===== src/rtl/ppu_vram_arbiter.sv =====
// ppu_vram_arbiter: shares the single VRAM read port between the background
// fetcher, the sprite fetcher and the CPU. One read is outstanding at a time.
// During drawing (mode 3) sprites preempt the background fetch.
// Optional build macro VRAM_ARB_CPU_BLOCK_EN: when defined, CPU reads in
// mode 3 never reach VRAM and complete as out-of-range reads returning 8'hFF.
module ppu_vram_arbiter #(
  parameter int unsigned READ_LATENCY = 2,
  parameter logic [15:0] VRAM_BASE    = 16'h8000,
  parameter logic [15:0] VRAM_TOP     = 16'h9FFF
) (
  input  logic        clk_in,
  input  logic        rst_in,
  input  logic        tclk_in,
  input  logic [1:0]  mode_in,
  input  logic        sprite_hit_in,
  input  logic        bg_req_in,
  input  logic [15:0] bg_addr_in,
  output logic [7:0]  bg_data_out,
  output logic        bg_data_valid_out,
  input  logic        spr_req_in,
  input  logic [15:0] spr_addr_in,
  output logic [7:0]  spr_data_out,
  output logic        spr_data_valid_out,
  input  logic        cpu_req_in,
  input  logic [15:0] cpu_addr_in,
  output logic [7:0]  cpu_data_out,
  output logic        cpu_data_valid_out,
  output logic [12:0] vram_addr_out,
  output logic        vram_rd_out,
  input  logic [7:0]  vram_data_in,
  output logic [1:0]  grant_out,
  output logic        busy_out
);

  localparam int unsigned AW = 16;
  localparam int unsigned VW = 13;
  localparam int unsigned DW = 8;
  localparam int unsigned CW = 3;

  localparam logic [1:0] OWN_NONE = 2'd0;
  localparam logic [1:0] OWN_BG   = 2'd1;
  localparam logic [1:0] OWN_SPR  = 2'd2;
  localparam logic [1:0] OWN_CPU  = 2'd3;

  typedef enum logic [1:0] {ST_IDLE, ST_ISSUE, ST_WAIT, ST_RETURN} state_t;

  state_t         state_q, state_d;
  logic           oor_q, oor_d;
  logic [CW-1:0]  cnt_q, cnt_d;
  logic [1:0]     grant_d;
  logic           rd_d;
  logic [VW-1:0]  vaddr_d;
  logic           busy_d;
  logic [DW-1:0]  bg_data_d, spr_data_d, cpu_data_d;
  logic           bg_valid_d, spr_valid_d, cpu_valid_d;

  logic           drawing_c, bg_ok_c, cpu_oor_c, win_oor_c;
  logic [1:0]     win_c;
  logic [AW-1:0]  win_addr_c;
  logic [DW-1:0]  ret_data_c;

  function automatic logic in_vram(input logic [AW-1:0] a);
    return (a >= VRAM_BASE) && (a <= VRAM_TOP);
  endfunction

  // Mode-dependent priority selection among eligible requesters
  always_comb begin
    drawing_c = (mode_in == 2'd3);
    bg_ok_c   = bg_req_in && !(drawing_c && sprite_hit_in);
`ifdef VRAM_ARB_CPU_BLOCK_EN
    cpu_oor_c = drawing_c || !in_vram(cpu_addr_in);
`else
    cpu_oor_c = !in_vram(cpu_addr_in);
`endif
    win_c = OWN_NONE;
    if (drawing_c) begin
      if (spr_req_in)      win_c = OWN_SPR;
      else if (bg_ok_c)    win_c = OWN_BG;
      else if (cpu_req_in) win_c = OWN_CPU;
    end else begin
      if (cpu_req_in)      win_c = OWN_CPU;
      else if (spr_req_in) win_c = OWN_SPR;
      else if (bg_ok_c)    win_c = OWN_BG;
    end
    win_addr_c = bg_addr_in;
    win_oor_c  = !in_vram(bg_addr_in);
    case (win_c)
      OWN_SPR: begin
        win_addr_c = spr_addr_in;
        win_oor_c  = !in_vram(spr_addr_in);
      end
      OWN_CPU: begin
        win_addr_c = cpu_addr_in;
        win_oor_c  = cpu_oor_c;
      end
      default: ;
    endcase
  end

  // Next-state and next-output logic for the read sequencer
  always_comb begin
    state_d     = state_q;
    oor_d       = oor_q;
    cnt_d       = cnt_q;
    grant_d     = grant_out;
    rd_d        = 1'b0;
    vaddr_d     = vram_addr_out;
    bg_data_d   = bg_data_out;
    spr_data_d  = spr_data_out;
    cpu_data_d  = cpu_data_out;
    bg_valid_d  = 1'b0;
    spr_valid_d = 1'b0;
    cpu_valid_d = 1'b0;
    ret_data_c  = oor_q ? 8'hFF : vram_data_in;
    case (state_q)
      ST_IDLE: begin
        if (tclk_in && (win_c != OWN_NONE)) begin
          grant_d = win_c;
          oor_d   = win_oor_c;
          state_d = ST_ISSUE;
          if (!win_oor_c) begin
            rd_d    = 1'b1;
            vaddr_d = VW'(win_addr_c - VRAM_BASE);
          end
        end
      end
      ST_ISSUE: begin
        if (oor_q) begin
          state_d = ST_RETURN;
        end else begin
          state_d = ST_WAIT;
          cnt_d   = CW'(READ_LATENCY - 1);
        end
      end
      ST_WAIT: begin
        if (cnt_q == '0) state_d = ST_RETURN;
        else             cnt_d   = cnt_q - CW'(1);
      end
      ST_RETURN: begin
        case (grant_out)
          OWN_BG: begin
            bg_data_d  = ret_data_c;
            bg_valid_d = 1'b1;
          end
          OWN_SPR: begin
            spr_data_d  = ret_data_c;
            spr_valid_d = 1'b1;
          end
          OWN_CPU: begin
            cpu_data_d  = ret_data_c;
            cpu_valid_d = 1'b1;
          end
          default: ;
        endcase
        grant_d = OWN_NONE;
        state_d = ST_IDLE;
      end
      default: state_d = ST_IDLE;
    endcase
    busy_d = (state_d != ST_IDLE);
  end

  // State and registered outputs; reset abandons any in-flight read
  always_ff @(posedge clk_in or posedge rst_in) begin
    if (rst_in) begin
      state_q            <= ST_IDLE;
      oor_q              <= 1'b0;
      cnt_q              <= '0;
      grant_out          <= OWN_NONE;
      vram_rd_out        <= 1'b0;
      vram_addr_out      <= '0;
      busy_out           <= 1'b0;
      bg_data_out        <= '0;
      spr_data_out       <= '0;
      cpu_data_out       <= '0;
      bg_data_valid_out  <= 1'b0;
      spr_data_valid_out <= 1'b0;
      cpu_data_valid_out <= 1'b0;
    end else begin
      state_q            <= state_d;
      oor_q              <= oor_d;
      cnt_q              <= cnt_d;
      grant_out          <= grant_d;
      vram_rd_out        <= rd_d;
      vram_addr_out      <= vaddr_d;
      busy_out           <= busy_d;
      bg_data_out        <= bg_data_d;
      spr_data_out       <= spr_data_d;
      cpu_data_out       <= cpu_data_d;
      bg_data_valid_out  <= bg_valid_d;
      spr_data_valid_out <= spr_valid_d;
      cpu_data_valid_out <= cpu_valid_d;
    end
  end

endmodule


===== config.mk =====
export PLATFORM = ihp-sg13g2
export DESIGN_NAME = ppu_vram_arbiter
export DESIGN_NICKNAME = d
export VERILOG_FILES = /design/src/rtl/ppu_vram_arbiter.sv
export SDC_FILE = /design/constraint.sdc
export NUM_CORES = 1
export LEC_CHECK = 0
export BUFFER_PORTS_ARGS = -buffer_cell sg13g2_buf_4
export CAP_MARGIN = 30
export CORE_MARGIN = 25
export CORE_UTILIZATION = 26
export DETAILED_ROUTE_END_ITERATION = 16
export GPL_TIMING_DRIVEN = 0
export PLACE_DENSITY = 0.52
export SYNTH_ARGS = -nofsm -noshare
export SYNTH_HDL_FRONTEND = slang
export SYNTH_SLANG_ARGS = --single-unit

===== constraint.sdc =====
create_clock -name clk_in -period 2.6 [get_ports clk_in]
set_clock_uncertainty 0.1 [all_clocks]
set_input_delay 0.26 -clock clk_in [delete_from_list [all_inputs] [get_ports clk_in]]
set_output_delay 0.26 -clock clk_in [all_outputs]
set_load 0.005 [all_outputs]

Word-level counts from Yosys, hierarchy flattened
Index checks and enable logic that the tools add are counted.
{"block": "totals", "regBits": 50, "output_inout_bits": 44, "word_cells": 85}
{"block": "op_classes", "n_addsub": 2, "magnitude_cmp": 6, "n_eq_ne": 12, "muxes": 28, "bitwise_logic": 1, "n_reduce_logical": 23}
{"cell": "$ge 16x16->1 const B", "count": 3}
{"cell": "$le 16x16->1 const B", "count": 3}
{"cell": "$pmux 13 s2", "count": 1}
{"cell": "$mux 2", "count": 9}
{"cell": "$eq 2x2->1 const B", "count": 7}
{"cell": "$sub 13x1->13 const B", "count": 1}
{"cell": "$mux 1", "count": 11}
{"cell": "$reduce_and 2->1", "count": 5}
{"cell": "$mux 8", "count": 1}
{"cell": "$pmux 2 s4", "count": 1}
{"cell": "$reduce_bool 2->1", "count": 4}
{"cell": "$logic_and 1x1->1", "count": 6}
{"cell": "$mux 3", "count": 2}
{"cell": "$ne 2x2->1 const B", "count": 3}
{"cell": "$pmux 3 s2", "count": 1}
{"cell": "$reduce_and 3->1", "count": 2}
{"cell": "$eq 2x1->1 const B", "count": 2}
{"cell": "$logic_not 1->1", "count": 4}
{"cell": "$pmux 2 s2", "count": 1}
{"cell": "$logic_not 3->1", "count": 1}
{"cell": "$sub 3x1->3 const B", "count": 1}
{"cell": "$logic_not 2->1", "count": 1}
{"cell": "$pmux 1 s2", "count": 1}
{"cell": "$not 1->1", "count": 1}

Logic depth before layout (Yosys ltp)
{"block": "logic_depth", "ltp_word": 13, "mapped_depth": 7, "depth_no_buf": 5}

Least setup slack after synthesis
Ideal clock, no wire load.
{"block": "synth_timing", "path_kind": "input -> register", "from": "input sprite_hit_in", "to": "register vram_addr_out[0]", "arrival_ps": 1010, "slack_ps": 1368, "path_stages": 7, "path_buffers": 2, "cell_sequence": "nand2b_1 a21o_1 nand2b_1 and4_1 buf_8 buf_16 mux2_1"}
{"block": "synth_via", "elab_chain_cells": 11, "word_cells_on_any_way": 18, "classes_between": "add/sub: 1; eq/ne: 2; mux: 8; bitwise: 1; reduce/logical: 6"}
{"element": "start: declaration", "line_no": "15", "text": "input logic sprite_hit_in,"}
{"element": "$logic_and 1x1->1 (*)", "line_no": "69", "text": "bg_ok_c = bg_req_in && !(drawing_c && sprite_hit_in);"}
{"element": "$logic_not 1->1 (*)", "line_no": "69"}
{"element": "$logic_and 1x1->1 (*)", "line_no": "69"}
{"element": "$mux 1", "line_no": "83", "text": "else if (bg_ok_c) win_c = OWN_BG;"}
{"element": "$mux 2", "line_no": "82", "text": "else if (spr_req_in) win_c = OWN_SPR;"}
{"element": "$mux 2", "line_no": "81", "text": "if (cpu_req_in) win_c = OWN_CPU;"}
{"element": "$mux 2 (*)", "line_no": "76", "text": "if (drawing_c) begin"}
{"element": "branches (longest 4 deep; another with $sub 13x1->13)"}
{"element": "end signal: assignment", "line_no": "185", "text": "vram_addr_out <= vaddr_d;"}
{"element": "end: declaration", "line_no": "28", "text": "output logic [12:0] vram_addr_out,"}
Mark *: on every way between the ends.
A chain may end at the register's enable or synchronous reset.

Worst setup path in the final report
{"block": "layout_timing", "from": "register state_q[1]", "to": "register vram_addr_out[0]"}
{"block": "layout_via", "elab_chain_cells": 2}
{"element": "start: declaration", "line_no": "47", "text": "state_t state_q, state_d;"}
{"element": "start signal: assignment", "line_no": "180", "text": "state_q <= state_d;"}
{"element": "$logic_not 2->1", "line_no": "115", "text": "case (state_q)"}
{"element": "$reduce_and 3->1 (no source line)"}
No other way between the ends.

==> summary.md <==
| Metric | Value |
|---|---|
| Pins over their fanout limit | `0` |
| Final setup vio count | `0` |
| Hold Crit Class | `primary input to flip-flop` |
| Gates resized, CTS repair | `0` |
| Most area-hungry cell type in the Yosys netlist | `dfrbpq_1` |
| Clock sinks | `50` |
| Initial antenna violation count | `0` |
| Fin. max-slew vios | `0` |
| CTS tree | `built` |
| # Taps | `0` |
| Most frequent cells in the layout | `buf_4 (116), dfrbpq_1 (50), nor2_1 (30)` |
| FP Rows | `33` |
| Largest net degree at the start of global routing | `9` |
| Max Cap Viol | `0` |
| DRT Pass-1 Iters | `4` |
| Int Pwr | `2.04 mW` |
| Final Hold Fails | `0` |
| Comb pwr share | `29.2%` |
| Worst Hold Depth | `3` |
| Worst-case clock buffer depth | `2` |
| Initial Util | `26.8%` |
| Seq/Total Area, Yosys | `57.5%` |
| DRC viols | `0` |
| Post-synthesis register bit count | `50` |
| Final instance area | `6110 µm²` |
| Reg2reg path depth | `8` |
| Arr. time, crit path | `1.59 ns` |
| Yosys top cell area share | `57.5%` |
| DRT antenna net count | `0` |
| Metal4 WL post-DR | `72 µm` |
| CTS HTree Levels | `3` |
| Status | `finished, final reports clean` |
| Metal3 WL | `6050 µm` |
| Reg2reg setup slack | `1.03 ns` |
| VDD IR max | `2.84 mV` |
| CP Cell Sequence | `nor2_2 -> nand2_2 -> nor3_2 -> and4_1 -> buf_8 -> buf_16 -> buf_1 -> mux2_1` |
| Rel. slew slack | `89.9%` |
| Worst Path Required | `2.62 ns` |
| Net Count, Synth | `305` |
| Vias in the first global route | `2290` |
| Grt ovf | `0` |
| # port buffers | `107` |
| Hold slack final | `0.166 ns` |
| CP endpoint kind | `flip-flop` |
| Via Count | `2086` |
| Power per standard cell area | `430 nW/µm²` |
| Tot GR Track Use | `5.07%` |
| Placement Cell Area | `5940 µm²` |
| Mapped Cells | `240` |
| Gpl congestion | `0.569` |
| Setup bufs post-CTS | `0` |
| Switching power of the nets | `0.592 mW` |
| Unique masters post-synth | `25` |
| Antenna diodes | `0` |
| Worst path bufs/invs | `3` |
| DP HPWL | `10000 µm` |
| TNS Setup | `0 ns` |
| Setup Crit Path Kind | `flip-flop to flip-flop` |
| DRT Wirelength | `11900 µm` |
| CTS buffer count | `9` |
| Pre-CTS WS | `0.778 ns` |
| Setup crit start kind | `flip-flop` |
| Area delta synth->final | `43.4%` |
| DRT iter0 DRCs | `53` |
| Commonest non-fill, non-tap cell in the layout | `buf_4` |
| Crit path max-delay family | `simple AND/OR/NAND/NOR gates` |
| Crit-path slowest cell | `mux2_1` |
| First-pass GRT wire length | `17000 µm` |
| Ports | `109` |
| Clock Latency Late Sink | `0.23 ns` |
| Final net count | `441` |
| WP depth | `8` |
| Routed len/inst | `31.2 µm` |
| Seq pwr share | `59.0%` |
| Final period utilization | `60.5%` |
| Die Ht | `178 µm` |
| RSZ-0062 raised after global routing | `false` |
| CTS clk-pin slew, worst paths | `0.05 ns` |
| Synth top area cells | `dfrbpq_1 (58%), o21ai_1 (5.5%), nor2_1 (5.1%)` |
| Clk pwr share | `11.8%` |
| Synthesized area per cell | `17.7 µm²` |
| Post-Syn Area | `4260 µm²` |
| P_leak | `657 nW` |
| DIE WIDTH | `178 µm` |
| Total Power | `2.63 mW` |
| Fin crit period | `1.57 ns` |
| FMAX | `636 MHz` |
| Switching share of power | `22.5%` |
| Vias per cell | `5.49` |
| Core box area | `15900 µm²` |
| Synth warnings | `1` |
| Post-CTS Hold Fix Bufs | `0` |
| Highest cell delay on the worst timing path | `0.22 ns` |
| DIE AREA | `31700 µm²` |
| Actual slew at the worst max-slew pin | `0.254 ns` |
| Root buf cell | `buf_4` |
| Crit-path max FO | `8` |
| WL Metal2 | `5730 µm` |
| Layout cell share with drive strength beyond 1 | `34.2%` |
| Final WS setup | `1.03 ns` |
layout make-up:
type | count | area [µm²]
Timing Repair Buffer | 125 | 1680
Inverter | 20 | 109
Sequential cell | 50 | 2450
Clock inverter | 6 | 32.7
Fill cell | 987 | 9760
Multi-Input combinational cell | 158 | 1540
Buffer | 12 | 160
Clock buffer | 9 | 131
metal layers:
layer   up-vias  GRT usage, %  part of all wire [%]
Metal5        -             0                     0
Metal3       14          9.42                    51
Metal2      946          10.9                    48
Metal1     1126             -                     -
Metal4        0        0.0863                  0.61
per-stage QoR:
step	std cells	utilization, %
3_3_place_gp	347	36.6
6_report	380	38.5
3_5_place_dp	365	37.5
2_1_floorplan	240	-
4_1_cts	380	38.5
5_1_grt	380	38.5
synthesized netlist by cell type (all sizes together):
library cell / instances
a21o: 1
or3: 1
mux2: 13
dfrbpq: 50
o21ai: 26
and4: 1
or2: 1
nor2: 33
and2: 14
nor3: 5
buf: 12
a21oi: 20
inv: 20
nand2: 16
a22oi: 16
nand3: 2
nand2b: 9
sequential cells by signal, indices dropped and copies added, names as in the netlist:
signal	flops
cpu_data_out	8
grant_out	2
oor_q	1
spr_data_out	8
vram_addr_out	13
cpu_data_valid_out	1
spr_data_valid_out	1
state_q	2
cnt_q	3
bg_data_valid_out	1
vram_rd_out	1
busy_out	1
bg_data_out	8
path summary, 6_finish.rpt:
check	startpoint	to
worst max-delay path	state_q[1]	vram_addr_out[0]
worst min-delay path	vram_data_in[1]	bg_data_out[1]
worst max register to register	state_q[1]	vram_addr_out[0]
worst min register to register	cpu_data_out[5]	cpu_data_out[5]
max in group asynchronous	rst_in	vram_addr_out[10]
min in group asynchronous	rst_in	vram_addr_out[6]
cells by family after synthesis:
group	count (synthesis)	share of synthesized area, %
AOI/OAI and AO/OA	63	14.3
muxes	13	5.62
buffers and inverters	32	6.31
DFF	50	57.5
and+or+nand+nor	82	16.2
tightest hold or removal path, cell delays in order:
cell     delay, ns
buf_4         0.06
nor2_1        0.05
a21oi_1       0.06
power groups by stage:
stage          Clock (mW)  Sequential (mW)  Combinational, mW
2_1_floorplan           0             1.54              0.292
3_3_place_gp            0             1.56              0.772
3_5_place_dp            0             1.57              0.790
4_1_cts             0.320             1.55              0.793
5_1_grt             0.351             1.58              0.856
6_report            0.310             1.55              0.768
Note: power is estimated with default switching activity, not from simulation.
